==> config.mk <==
export PLATFORM = asap7
export DESIGN_NAME = uart_rx_cfg
export DESIGN_NICKNAME = d
export VERILOG_FILES = /design/src/rtl/uart_rx_cfg.sv
export SDC_FILE = /design/constraint.sdc
export NUM_CORES = 1
export LEC_CHECK = 0
export BUFFER_PORTS_ARGS = -buffer_cell BUFx2_ASAP7_75t_R
export CAP_MARGIN = 0
export CORE_MARGIN = 2
export CORE_UTILIZATION = 50
export CORNER = BC
export CTS_CLUSTER_SIZE = 20
export DETAILED_ROUTE_END_ITERATION = 7
export PLACE_DENSITY = 0.7
export RECOVER_POWER = 50
export SYNTH_ARGS = -nofsm -noshare
export SYNTH_HDL_FRONTEND = slang
export SYNTH_SLANG_ARGS = --single-unit
==> constraint.sdc <==
# times in ps, capacitances in fF
create_clock -name clk -period 260 [get_ports clk]
set_clock_uncertainty 10 [all_clocks]
set_input_delay 13 -clock clk [delete_from_list [all_inputs] [get_ports clk]]
set_output_delay 13 -clock clk [all_outputs]
set_load 2 [all_outputs]
==> src/rtl/uart_rx_cfg.sv <==
// Configurable UART receiver: synchronised rx, start-glitch rejection, optional parity,
// 1/2 stop bits, parity/framing/overrun reporting and a valid/ready output handshake.
module uart_rx_cfg #(
    parameter int CLK_PER_BAUD = 104,
    parameter int DATA_BITS    = 8,
    parameter int PARITY       = 0,
    parameter int STOP_BITS    = 1,
    parameter int SYNC_STAGES  = 2
) (
    input  logic                 clk,
    input  logic                 rst,
    input  logic                 rx,
    output logic [DATA_BITS-1:0] rx_data,
    output logic                 rx_valid,
    input  logic                 rx_ready,
    output logic                 parity_err,
    output logic                 frame_err,
    output logic                 overrun,
    output logic                 busy
);

    localparam int CW = $clog2(CLK_PER_BAUD);
    localparam int IW = $clog2(DATA_BITS);
    localparam logic [CW-1:0] CNT_MID   = CW'((CLK_PER_BAUD - 1) / 2);
    localparam logic [CW-1:0] CNT_LAST  = CW'(CLK_PER_BAUD - 1);
    localparam logic [CW-1:0] CNT_ONE   = CW'(1);
    localparam logic [CW-1:0] CNT_ZERO  = CW'(0);
    localparam logic [IW-1:0] IDX_LAST  = IW'(DATA_BITS - 1);
    localparam logic [IW-1:0] IDX_ONE   = IW'(1);
    localparam logic [IW-1:0] IDX_ZERO  = IW'(0);
    localparam logic          STOP_LAST = 1'(STOP_BITS - 1);

    typedef enum logic [2:0] {
        S_IDLE   = 3'd0,
        S_START  = 3'd1,
        S_DATA   = 3'd2,
        S_PARITY = 3'd3,
        S_STOP   = 3'd4
    } state_t;

    // Expected parity bit for the received data word (odd or even sense).
    function automatic logic parity_bit(input logic [DATA_BITS-1:0] d);
        if (PARITY == 1) begin
            parity_bit = ~(^d);
        end else begin
            parity_bit = ^d;
        end
    endfunction

    state_t                 state_q, state_d;
    logic [SYNC_STAGES-1:0] sync_q, sync_d;
    logic [SYNC_STAGES-1:0] fill_q, fill_d;
    logic                   armed_q, armed_d;
    logic                   rxs_prev_q, rxs_prev_d;
    logic [CW-1:0]          clk_cnt_q, clk_cnt_d;
    logic [IW-1:0]          bit_idx_q, bit_idx_d;
    logic                   stop_idx_q, stop_idx_d;
    logic [DATA_BITS-1:0]   shift_q, shift_d;
    logic                   perr_pend_q, perr_pend_d;
    logic                   ferr_pend_q, ferr_pend_d;
    logic [DATA_BITS-1:0]   rx_data_q, rx_data_d;
    logic                   rx_valid_q, rx_valid_d;
    logic                   parity_err_q, parity_err_d;
    logic                   frame_err_q, frame_err_d;
    logic                   overrun_q, overrun_d;
    logic                   busy_q, busy_d;
    logic                   rxs_s;
    logic                   fall_s;
    logic                   done_s;

    assign rxs_s = sync_q[SYNC_STAGES-1];
    // The fill chain marks when rxs reflects the real line, so a line held low out of
    // reset is never mistaken for a start edge: the line must be seen high first.
    assign fall_s = armed_q & rxs_prev_q & ~rxs_s;

    // Next-state logic for synchroniser, frame FSM and output handshake.
    always_comb begin
        sync_d       = {sync_q[SYNC_STAGES-2:0], rx};
        fill_d       = {fill_q[SYNC_STAGES-2:0], 1'b1};
        armed_d      = armed_q | (fill_q[SYNC_STAGES-1] & rxs_s);
        rxs_prev_d   = rxs_s;
        state_d      = state_q;
        clk_cnt_d    = clk_cnt_q;
        bit_idx_d    = bit_idx_q;
        stop_idx_d   = stop_idx_q;
        shift_d      = shift_q;
        perr_pend_d  = perr_pend_q;
        ferr_pend_d  = ferr_pend_q;
        rx_data_d    = rx_data_q;
        rx_valid_d   = rx_valid_q;
        parity_err_d = parity_err_q;
        frame_err_d  = frame_err_q;
        overrun_d    = 1'b0;
        done_s       = 1'b0;

        case (state_q)
            S_IDLE: begin
                if (fall_s) begin
                    state_d   = S_START;
                    clk_cnt_d = CNT_ZERO;
                end else begin
                    state_d   = S_IDLE;
                end
            end
            S_START: begin
                if (clk_cnt_q == CNT_MID) begin
                    clk_cnt_d = CNT_ZERO;
                    if (rxs_s) begin
                        state_d = S_IDLE;
                    end else begin
                        state_d     = S_DATA;
                        bit_idx_d   = IDX_ZERO;
                        perr_pend_d = 1'b0;
                        ferr_pend_d = 1'b0;
                    end
                end else begin
                    clk_cnt_d = clk_cnt_q + CNT_ONE;
                end
            end
            S_DATA: begin
                if (clk_cnt_q == CNT_LAST) begin
                    clk_cnt_d          = CNT_ZERO;
                    shift_d[bit_idx_q] = rxs_s;
                    if (bit_idx_q == IDX_LAST) begin
                        state_d    = (PARITY != 0) ? S_PARITY : S_STOP;
                        stop_idx_d = 1'b0;
                    end else begin
                        bit_idx_d  = bit_idx_q + IDX_ONE;
                    end
                end else begin
                    clk_cnt_d = clk_cnt_q + CNT_ONE;
                end
            end
            S_PARITY: begin
                if (clk_cnt_q == CNT_LAST) begin
                    clk_cnt_d   = CNT_ZERO;
                    perr_pend_d = (rxs_s != parity_bit(shift_q));
                    state_d     = S_STOP;
                    stop_idx_d  = 1'b0;
                end else begin
                    clk_cnt_d = clk_cnt_q + CNT_ONE;
                end
            end
            S_STOP: begin
                if (clk_cnt_q == CNT_LAST) begin
                    clk_cnt_d   = CNT_ZERO;
                    ferr_pend_d = ferr_pend_q | ~rxs_s;
                    if (stop_idx_q == STOP_LAST) begin
                        done_s  = 1'b1;
                        state_d = S_IDLE;
                    end else begin
                        stop_idx_d = stop_idx_q + 1'b1;
                    end
                end else begin
                    clk_cnt_d = clk_cnt_q + CNT_ONE;
                end
            end
            default: begin
                state_d = S_IDLE;
            end
        endcase

        // A completed frame is dropped (with an overrun pulse) if the held word is not leaving.
        if (done_s) begin
            if (!rx_valid_q || rx_ready) begin
                rx_data_d    = shift_q;
                parity_err_d = perr_pend_d;
                frame_err_d  = ferr_pend_d;
                rx_valid_d   = 1'b1;
            end else begin
                overrun_d    = 1'b1;
            end
        end else if (rx_valid_q && rx_ready) begin
            rx_valid_d = 1'b0;
        end else begin
            rx_valid_d = rx_valid_q;
        end

        busy_d = (state_d != S_IDLE);
    end

    // State and output registers.
    always_ff @(posedge clk or negedge rst) begin
        if (!rst) begin
            state_q      <= S_IDLE;
            sync_q       <= {SYNC_STAGES{1'b1}};
            fill_q       <= {SYNC_STAGES{1'b0}};
            armed_q      <= 1'b0;
            rxs_prev_q   <= 1'b1;
            clk_cnt_q    <= CNT_ZERO;
            bit_idx_q    <= IDX_ZERO;
            stop_idx_q   <= 1'b0;
            shift_q      <= {DATA_BITS{1'b0}};
            perr_pend_q  <= 1'b0;
            ferr_pend_q  <= 1'b0;
            rx_data_q    <= {DATA_BITS{1'b0}};
            rx_valid_q   <= 1'b0;
            parity_err_q <= 1'b0;
            frame_err_q  <= 1'b0;
            overrun_q    <= 1'b0;
            busy_q       <= 1'b0;
        end else begin
            state_q      <= state_d;
            sync_q       <= sync_d;
            fill_q       <= fill_d;
            armed_q      <= armed_d;
            rxs_prev_q   <= rxs_prev_d;
            clk_cnt_q    <= clk_cnt_d;
            bit_idx_q    <= bit_idx_d;
            stop_idx_q   <= stop_idx_d;
            shift_q      <= shift_d;
            perr_pend_q  <= perr_pend_d;
            ferr_pend_q  <= ferr_pend_d;
            rx_data_q    <= rx_data_d;
            rx_valid_q   <= rx_valid_d;
            parity_err_q <= parity_err_d;
            frame_err_q  <= frame_err_d;
            overrun_q    <= overrun_d;
            busy_q       <= busy_d;
        end
    end

    assign rx_data    = rx_data_q;
    assign rx_valid   = rx_valid_q;
    assign parity_err = parity_err_q;
    assign frame_err  = frame_err_q;
    assign overrun    = overrun_q;
    assign busy       = busy_q;

endmodule
==> flow_summary.ini, run 1 <==
[power]
pwr_density_cell_nw_per_um2 = 11800
peakVddDrop_mv = 2.88
leakage_nw = 18.3

[clock_tree]
clock_path_buffers = 2
clkLatencyLatePin_ps = 39
htreeDepth = 2
cts_buffers = 5
cts.sinks = 42
clk_pin_slew_ps = 25
cts_tree = done
cts_root_buf = BUFx2

[synthesis]
yosys_warnings = 1
synthArstFlopShare_pct = 100
synth_flop_cell = DFFASRHQNx1
synth_xor_area_share_pct = 5.58
synth_top_area_share_pct = 50.3
yosys-top-cells-count = 42 x DFFASRHQNx1, 35 x INVx1, 22 x NAND2x1
synth_area_per_cell_um2 = 0.147
synthAdderAreaFrac_pct = 0
synth.area.top_cells = DFFASRHQNx1 50%, NAND2x1 6.1%, XNOR2x2 5.6%
synth_cell_types = 31
synth_comb_area_leader = simple AND/OR/NAND/NOR gates
synth.most_common_cell = DFFASRHQNx1
synth_top_area_cell = DFFASRHQNx1
synth-seq-cells = 42
synth_simple_gate_area_share_pct = 22.5
ys_seq_area_share_pct = 50.3
synth_compound_area_share_pct = 14.3
synth_cells = 215
synth_area_um2 = 31.6

[worst_setup_path]
cp_max_fo = 18
cp.arrival_ps = 240
crit_chain = NOR2x1 > AND5x1 > OA211x2 > NAND2x1 > OA21x2
worstSetupEndpointType = flop
path_class = reg2reg
startpoint_type = flop
cp.required_ps = 277
critPathMaxStageDelay_ps = 61
critical_path.slowest_cell = DFFASRHQNx1

[layout]
layout-drive-gt1-share_pct = 27.0
regArea_um2 = 15.9
multi_input_area_um2 = 13.4
fill_cells = 334
nets = 286
diodes = 0
area_growth_pct = 16.5
fin_area_um2 = 36.8

[sta]
min_period_ps = 223
period_share_pct = 85.8
hold_viol_final = 2
max-slew-margin-rel_pct = 56.2
finalSetupViolations = 0
worst_slack_ps = 36.9
drv_slew = 0
grt_setup_unrepaired = no
holdWs_ps = -0.687
fin_setup_tns_ps = 0
fmax_ghz = 4.48
worst_pin_slew_ps = 140

[placed_design]
dpl_cell_area_um2 = 35.8
place_ws_ps = 42.7
place.gp.congestion = 0.534
dp_hpwl_um = 377
io_buffers = 16

[routing]
vias = 2021
wl_um = 507
ant_nets = 0
drcViolationCount = 0
firstDrtPassIters = 2
drtIter0Drc = 44
viasPerCell = 6.00
wire_per_inst_um = 1.50

[floorplan]
pin_count = 17
dieArea_um2 = 143
initial_utilization_pct = 53.1
core_um2 = 59.6
die_x_um = 12.0
die_y_um = 12.0
rows = 28

[global_route]
grt_usage_pct = 4.54
grt_max_degree = 43
grt_pass1_wl_um = 853
grt.overflow.total = 0
grt_pass1_vias = 1900

[run_status]
violations = hold timing
status = finished, violations left

[worst_hold_path]
hold_class = in2async

[run]
max-cap-violations = 0
[repair_timing]
| action | CTS | global route |
|---|---|---|
| setup buffers | 0 | 0 |
| hold buffers | 7 | 0 |
| gates resized for setup | 0 | 0 |
| endpoints found under the hold margin | 42 | 0 |
[worst paths after layout]
path | startpoint | to | slack [ps] | depth (start not counted)
setup reg to reg | clk_cnt_q[2] | rx_data[1] | 37 | 5
max in group asynchronous | rst | rxs_prev_q | 189 | 2
min in group clk | rx_ready | overrun | 6 | 5
setup / recovery | clk_cnt_q[2] | rx_data[1] | 37 | 5
hold reg to reg | fill_q[0] | fill_q[1] | 22 | 1
hold / removal | rst | fill_q[0] | -0.7 | 2
[metrics by stage]
step                      hold slack [ps]  utilization, %  power, mW  std cells
final                              -0.687            61.8      0.435        337
after global routing                0.613            61.8      0.449        337
after CTS                           0.814            61.8      0.436        337
after detailed placement             4.14            60.1      0.320        324
after global placement               4.16            60.1      0.319        324
after floorplan                     -22.8               -      0.304        257
[cells by family after synthesis]
group,count (synthesis)
compound gates,42
simple gates,76
buf+inv,43
xor+xnor,11
other cells,1
flops,42
[final cells by class]
type,instances,share of cell area [%]
repair buffers,26,5.22
multi-input cells,129,36.4
inverters,35,4.16
well taps,56,4.43
flip-flops and latches,42,43.2
clock buffers,6,1.46
tie cells,43,5.10
[flip-flops by register name (all words and copies together), names as in the netlist]
| register | flops |
|---|---|
| ferr_pend_q | 1 |
| rx_valid | 1 |
| sync_q | 2 |
| busy | 1 |
| clk_cnt_q | 7 |
| fill_q | 2 |
| parity_err | 1 |
| armed_q | 1 |
| rxs_prev_q | 1 |
| bit_idx_q | 3 |
| rx_data | 8 |
| state_q | 3 |
| shift_q | 8 |
| overrun | 1 |
| perr_pend_q | 1 |
| frame_err | 1 |
[layout by cell type, fill, tap and decap left out, types with 3 or more instances in the layout]
cell type and n:
TIEHIx1 43, DFFASRHQNx1 42, INVx1 35, BUFx2 29, NAND2x1 22, AND3x1 17, OA21x2 15, AO21x1 12
XNOR2x2 11, NOR2x1 7, AOI21x1 5, AND2x2 5, OR2x2 4, OR5x1 4, OR3x1 4, AND5x1 4
OR3x2 3
[worst max-delay path, delay by kind of cell (launching register included)]
kind / cells / cell delay [ps]
and+or+nand+nor: 3 / 61
AOI/OAI and AO/OA: 2 / 73
DFF: 1 / 61
[layer usage]
layer	track usage, %	routed length [um]	vias up
M7	0	0	-
M6	0	0	0
M5	1.26	14	0
M4	1.46	30	16
M3	9.90	267	63
M2	9.34	195	1142
M1	-	-	800
[power by group]
group | leakage, nW | internal, mW | total (mW) | switching (mW)
Sequential | 4.41 | 0.180 | 0.203 | 0.0233
Combinational | 13.5 | 0.0604 | 0.115 | 0.0543
Clock | 0.370 | 0.0434 | 0.117 | 0.0732
Total | 18.3 | 0.284 | 0.435 | 0.151
Power figures use the tool's default switching activity.
==> inputs of run 2 (changes only) <==
--- a/config.mk
+++ b/config.mk
@@ -7,12 +7,14 @@
 export LEC_CHECK = 0
 export BUFFER_PORTS_ARGS = -buffer_cell BUFx2_ASAP7_75t_R
 export CAP_MARGIN = 0
+export CORE_ASPECT_RATIO = 0.75
 export CORE_MARGIN = 2
-export CORE_UTILIZATION = 50
+export CORE_UTILIZATION = 60
 export CORNER = BC
 export CTS_CLUSTER_SIZE = 20
 export DETAILED_ROUTE_END_ITERATION = 7
-export PLACE_DENSITY = 0.7
+export HOLD_SLACK_MARGIN = 8.0
+export PLACE_DENSITY = 0.81
 export RECOVER_POWER = 50
 export SYNTH_ARGS = -nofsm -noshare
 export SYNTH_HDL_FRONTEND = slang
==> run 2 against run 1 <==
Against the previous run:
- the flow now finishes without violations
- fmax decreased by 6.8%
- worst hold slack improved by 15 ps
- worst setup slack worse by 16 ps
- sequential share of layout area fell by 0.19 points
==> flow_summary.ini, run 2 (synthesized netlist as in run 1, its figures left out) <==
[sta]
hold_viol_final = 0
worst_pin_slew_ps = 118
min_period_ps = 239
fmax_ghz = 4.18
drv_slew = 0
max-slew-margin-rel_pct = 63.0
holdWs_ps = 14.5
fin_setup_tns_ps = 0
worst_slack_ps = 20.6
finalSetupViolations = 0
grt_setup_unrepaired = no
period_share_pct = 92.1

[routing]
route.m3.wl_um = 236
wl_m4_um = 67
drcViolationCount = 0
wl_um = 518
vias = 2114
firstDrtPassIters = 4
wire_per_inst_um = 1.56
ant_nets = 0
drtIter0Drc = 34
wl_m2_um = 205
viasPerCell = 6.37

[layout]
layout-drive-gt1-share_pct = 28.8
finish.utilization_pct = 74.9
final_cell_mix = 43 x TIEHIx1, 42 x DFFASRHQNx1, 36 x BUFx2, 35 x INVx1, 22 x NAND2x1
diodes = 0
nets = 293
final_common_cell = TIEHIx1
area_growth_pct = 17.0
fin_area_um2 = 37.0

[clock_tree]
cts.sinks = 42
htreeDepth = 2
clkLatencyLatePin_ps = 38
cts_buffers = 5
clock_path_buffers = 2
cts_root_buf = BUFx2
cts_hold_buf = 14
cts-resized-gates = 0
postCtsSetupBuffers = 0
cts_tree = done
clk_pin_slew_ps = 24

[placed_design]
dp_hpwl_um = 396
place_ws_ps = 29.5
dpl_cell_area_um2 = 35.5
io_buffers = 16
place.gp.congestion = 0.552

[global_route]
gr-usage-m2_pct = 12.8
grt_busiest_layer = M2
grt_usage_pct = 5.09
grt.overflow.total = 0
grtUsagem3_pct = 9.21
grt_pass1_wl_um = 865
grt_pass1_vias = 1857
grtUsagem4_pct = 1.89
grt_max_degree = 40

[power]
leakage_nw = 18.6
pwr_density_cell_nw_per_um2 = 11800
peakVddDrop_mv = 6.15

[floorplan]
dieArea_um2 = 127
die_y_um = 10.3
pin_count = 17
rows = 22
die_x_um = 12.4
core_um2 = 49.4
initial_utilization_pct = 64.1

[worst_setup_path]
cp.required_ps = 276
path_class = reg2reg
worstSetupEndpointType = flop
cp.arrival_ps = 255
cp_max_fo = 18
startpoint_type = flop

[worst_hold_path]
hold_class = in2async

[run]
max-cap-violations = 0

[run_status]
status = completed
-- run 2: path summary, 6_finish.rpt --
check	from	cells after the start	endpoint	slack, ps
max	clk_cnt_q[6]	5	rx_data[5]	21
min reg2reg	fill_q[0]	1	fill_q[1]	22
max in group asynchronous	rst	6	clk_cnt_q[3]	172
min in group clk	rx_ready	6	overrun	19
min	rst	6	sync_q[0]	15
max reg2reg	clk_cnt_q[6]	5	rx_data[5]	21
-- run 2: final cells by class --
cell class	instances	area, um^2
clock buffer	6	0.539
multi-input combinational	129	13.4
tap	44	1.28
fill	254	12.4
tie	43	1.88
inverter	35	1.53
sequential	42	15.9
timing repair buffer	33	2.43
-- run 2: through the flow --
stage	total power [mW]	instances
floorplan	0.304	257
global placement	0.322	312
detailed placement	0.323	312
CTS	0.437	332
global route	0.452	332
finish	0.436	332
-- run 2: critical path, stage by stage, from the launching register on --
cell	delay, ps
DFFASRHQNx1	57
NOR2x1	14
AND5x1	44
OA211x2	63
NAND2x1	16
OA21x2	17
-- run 2: report_power, final --
group	switching (mW)	internal [mW]	leakage [nW]
combinational	0.0591	0.0649	13.9
sequential	0.0199	0.180	4.41
clock	0.0691	0.0434	0.370
total	0.148	0.288	18.6
-- run 2: per-layer routing --
| layer | vias to the layer above | share of wire, % |
|---|---|---|
| M4 | 12 | 13 |
| M7 | - | 0 |
| M1 | 814 | - |
| M6 | 0 | 0 |
| M5 | 0 | 1.5 |
| M3 | 141 | 46 |
| M2 | 1147 | 40 |
==> inputs of run 3 (changes only) <==
--- a/config.mk
+++ b/config.mk
@@ -13,9 +13,11 @@
 export CORNER = BC
 export CTS_CLUSTER_SIZE = 20
 export DETAILED_ROUTE_END_ITERATION = 7
+export GPL_TIMING_DRIVEN = 0
 export HOLD_SLACK_MARGIN = 8.0
 export PLACE_DENSITY = 0.81
 export RECOVER_POWER = 50
+export SKIP_CTS_REPAIR_TIMING = 1
 export SYNTH_ARGS = -nofsm -noshare
 export SYNTH_HDL_FRONTEND = slang
 export SYNTH_SLANG_ARGS = --single-unit
==> run 3 against run 2 <==
Against the previous run:
- combinational power about the same
- worst hold slack better by 1.3 ps
- non-clock buffer count up 5
- global-route usage down 0.071 points
- clock power about the same
- register-to-register slack better by 15 ps
- flip-flop and latch count unchanged
- via count up 3.1%
- largest power group unchanged
==> flow_summary.ini, run 3 (synthesized netlist as in run 1, its figures left out) <==
[worst_setup_path]
worst-path-buf-inv = 3
reg2regPathDepth = 6
worst-r2r-setup-slack_ps = 35
cpMostUsedCell = BUFx3
critPathLaunch = clk_cnt_q[5]
cp_max_fo = 10
startpoint_type = flop
r2r-start = clk_cnt_q[5]
worstSetupEndpointType = flop
r2r_end = rx_data[6]
crit_chain = INVx1 > AND5x1 > OA211x2 > BUFx3 > BUFx3 > OA21x2
critical_path.slowest_cell = DFFASRHQNx1
critPathMaxStageDelay_ps = 55
cp.required_ps = 276
cp.arrival_ps = 241
cp_top_family = buffers and inverters
path_class = reg2reg

[routing]
wl_m4_um = 75
vias = 2179
drcViolationCount = 0
route.m3.wl_um = 251
wire_per_inst_um = 1.60
drtIter0Drc = 44
wl_m2_um = 204
ant_nets = 0
viasPerCell = 6.47
firstDrtPassIters = 4
wl_um = 539

[layout]
area_growth_pct = 18.5
final_cell_mix = 43 x TIEHIx1, 42 x DFFASRHQNx1, 37 x BUFx2, 35 x INVx1, 22 x NAND2x1
finish.utilization_pct = 75.9
diodes = 0
nets = 298
layout-drive-gt1-share_pct = 30.0
final_common_cell = TIEHIx1

[global_route]
grt_pass1_vias = 1811
grt_usage_pct = 5.02
grt.overflow.total = 0
grt_pass1_wl_um = 842
grt_max_degree = 43

[power]
seq_power_share_pct = 45.7
p_int_uw = 287
pwr_density_cell_nw_per_um2 = 11600
switching_share_pct = 34.3
comb_power_share_pct = 28.0
clkPwrFrac_pct = 26.3
peakVddDrop_mv = 5.55
power.switching_uw = 150
leakage_nw = 19.4

[run_status]
status = completed

[sta]
hold_viol_final = 0
min_period_ps = 225
finalSetupViolations = 0
fin_setup_tns_ps = 0
fmax_ghz = 4.45
worst_pin_slew_ps = 65.3
drv_slew = 0
max-slew-margin-rel_pct = 79.6
grt_setup_unrepaired = no
period_share_pct = 86.5
holdWs_ps = 15.8

[placed_design]
place.gp.congestion = 0.539
io_buffers = 16
dp_hpwl_um = 388

[floorplan]
rows = 22
pin_count = 17
core_um2 = 49.4
initial_utilization_pct = 64.1
die_x_um = 12.4
die_y_um = 10.3
dieArea_um2 = 127

[clock_tree]
htreeDepth = 2
cts_tree = done
clock_path_buffers = 2
cts_root_buf = BUFx2
clk_pin_slew_ps = 25
clkLatencyLatePin_ps = 39
cts_buffers = 5
cts.sinks = 42

[worst_hold_path]
hold_class = in2async

[run]
max-cap-violations = 0
==> run 3: cell types whose count changed in the layout (fill, tap and decap cells not counted) <==
cell	before	now
BUFx2	36	37
BUFx6f	0	1
BUFx3	2	5
==> run 3: power groups by stage <==
stage / clock network [mW] / logic, mW / registers [mW]
floorplan: 0 / 0.102 / 0.202
global placement: 0 / 0.116 / 0.204
detailed placement: 0 / 0.117 / 0.205
CTS: 0.115 / 0.118 / 0.199
global route: 0.122 / 0.129 / 0.201
finish: 0.115 / 0.122 / 0.199
==> run 3: cell type report <==
| class | count | area (um^2) |
|---|---|---|
| Sequential cell | 42 | 15.9 |
| Multi-Input combinational cell | 129 | 13.4 |
| Fill cell | 260 | 11.9 |
| Timing Repair Buffer | 30 | 2.19 |
| Tie cell | 43 | 1.88 |
| Inverter | 35 | 1.53 |
| Tap cell | 44 | 1.28 |
| Buffer | 8 | 0.729 |
| Clock buffer | 6 | 0.539 |
==> run 3: worst max path at each step <==
stage                  to  slack (ps)  cells after the start
2_1_floorplan   frame_err          57                      6
4_1_cts        rx_data[6]          37                      6
3_3_place_gp   rx_data[5]          44                      6
6_report       rx_data[6]          35                      6
3_5_place_dp   rx_data[6]          42                      6
5_1_grt        rx_data[6]          30                      6
==> run 3: routing by layer <==
| layer | vias to the layer above | global-route usage, % | part of all wire, % |
|---|---|---|---|
| M1 | 824 | - | - |
| M2 | 1188 | 12.8 | 38 |
| M3 | 152 | 8.71 | 47 |
| M4 | 15 | 1.99 | 14 |
| M5 | 0 | 1.29 | 1.3 |
| M6 | 0 | 0 | 0 |
| M7 | - | 0 | 0 |
==> run 3: metrics by stage <==
stage	std cells	worst slack (ps)	area [um^2]	total power [mW]
after floorplan	257	56.9	33.5	0.304
after global routing	337	29.7	37.5	0.452
after detailed placement	317	41.5	35.9	0.322
after CTS	323	36.6	36.5	0.432
after global placement	317	44.2	35.9	0.320
final	337	35.2	37.5	0.437
==> run 3: worst min-delay path, stage by stage <==
cell and delay [ps]:
BUFx2 10, BUFx2 12, BUFx2 12, BUFx2 11
BUFx2 29
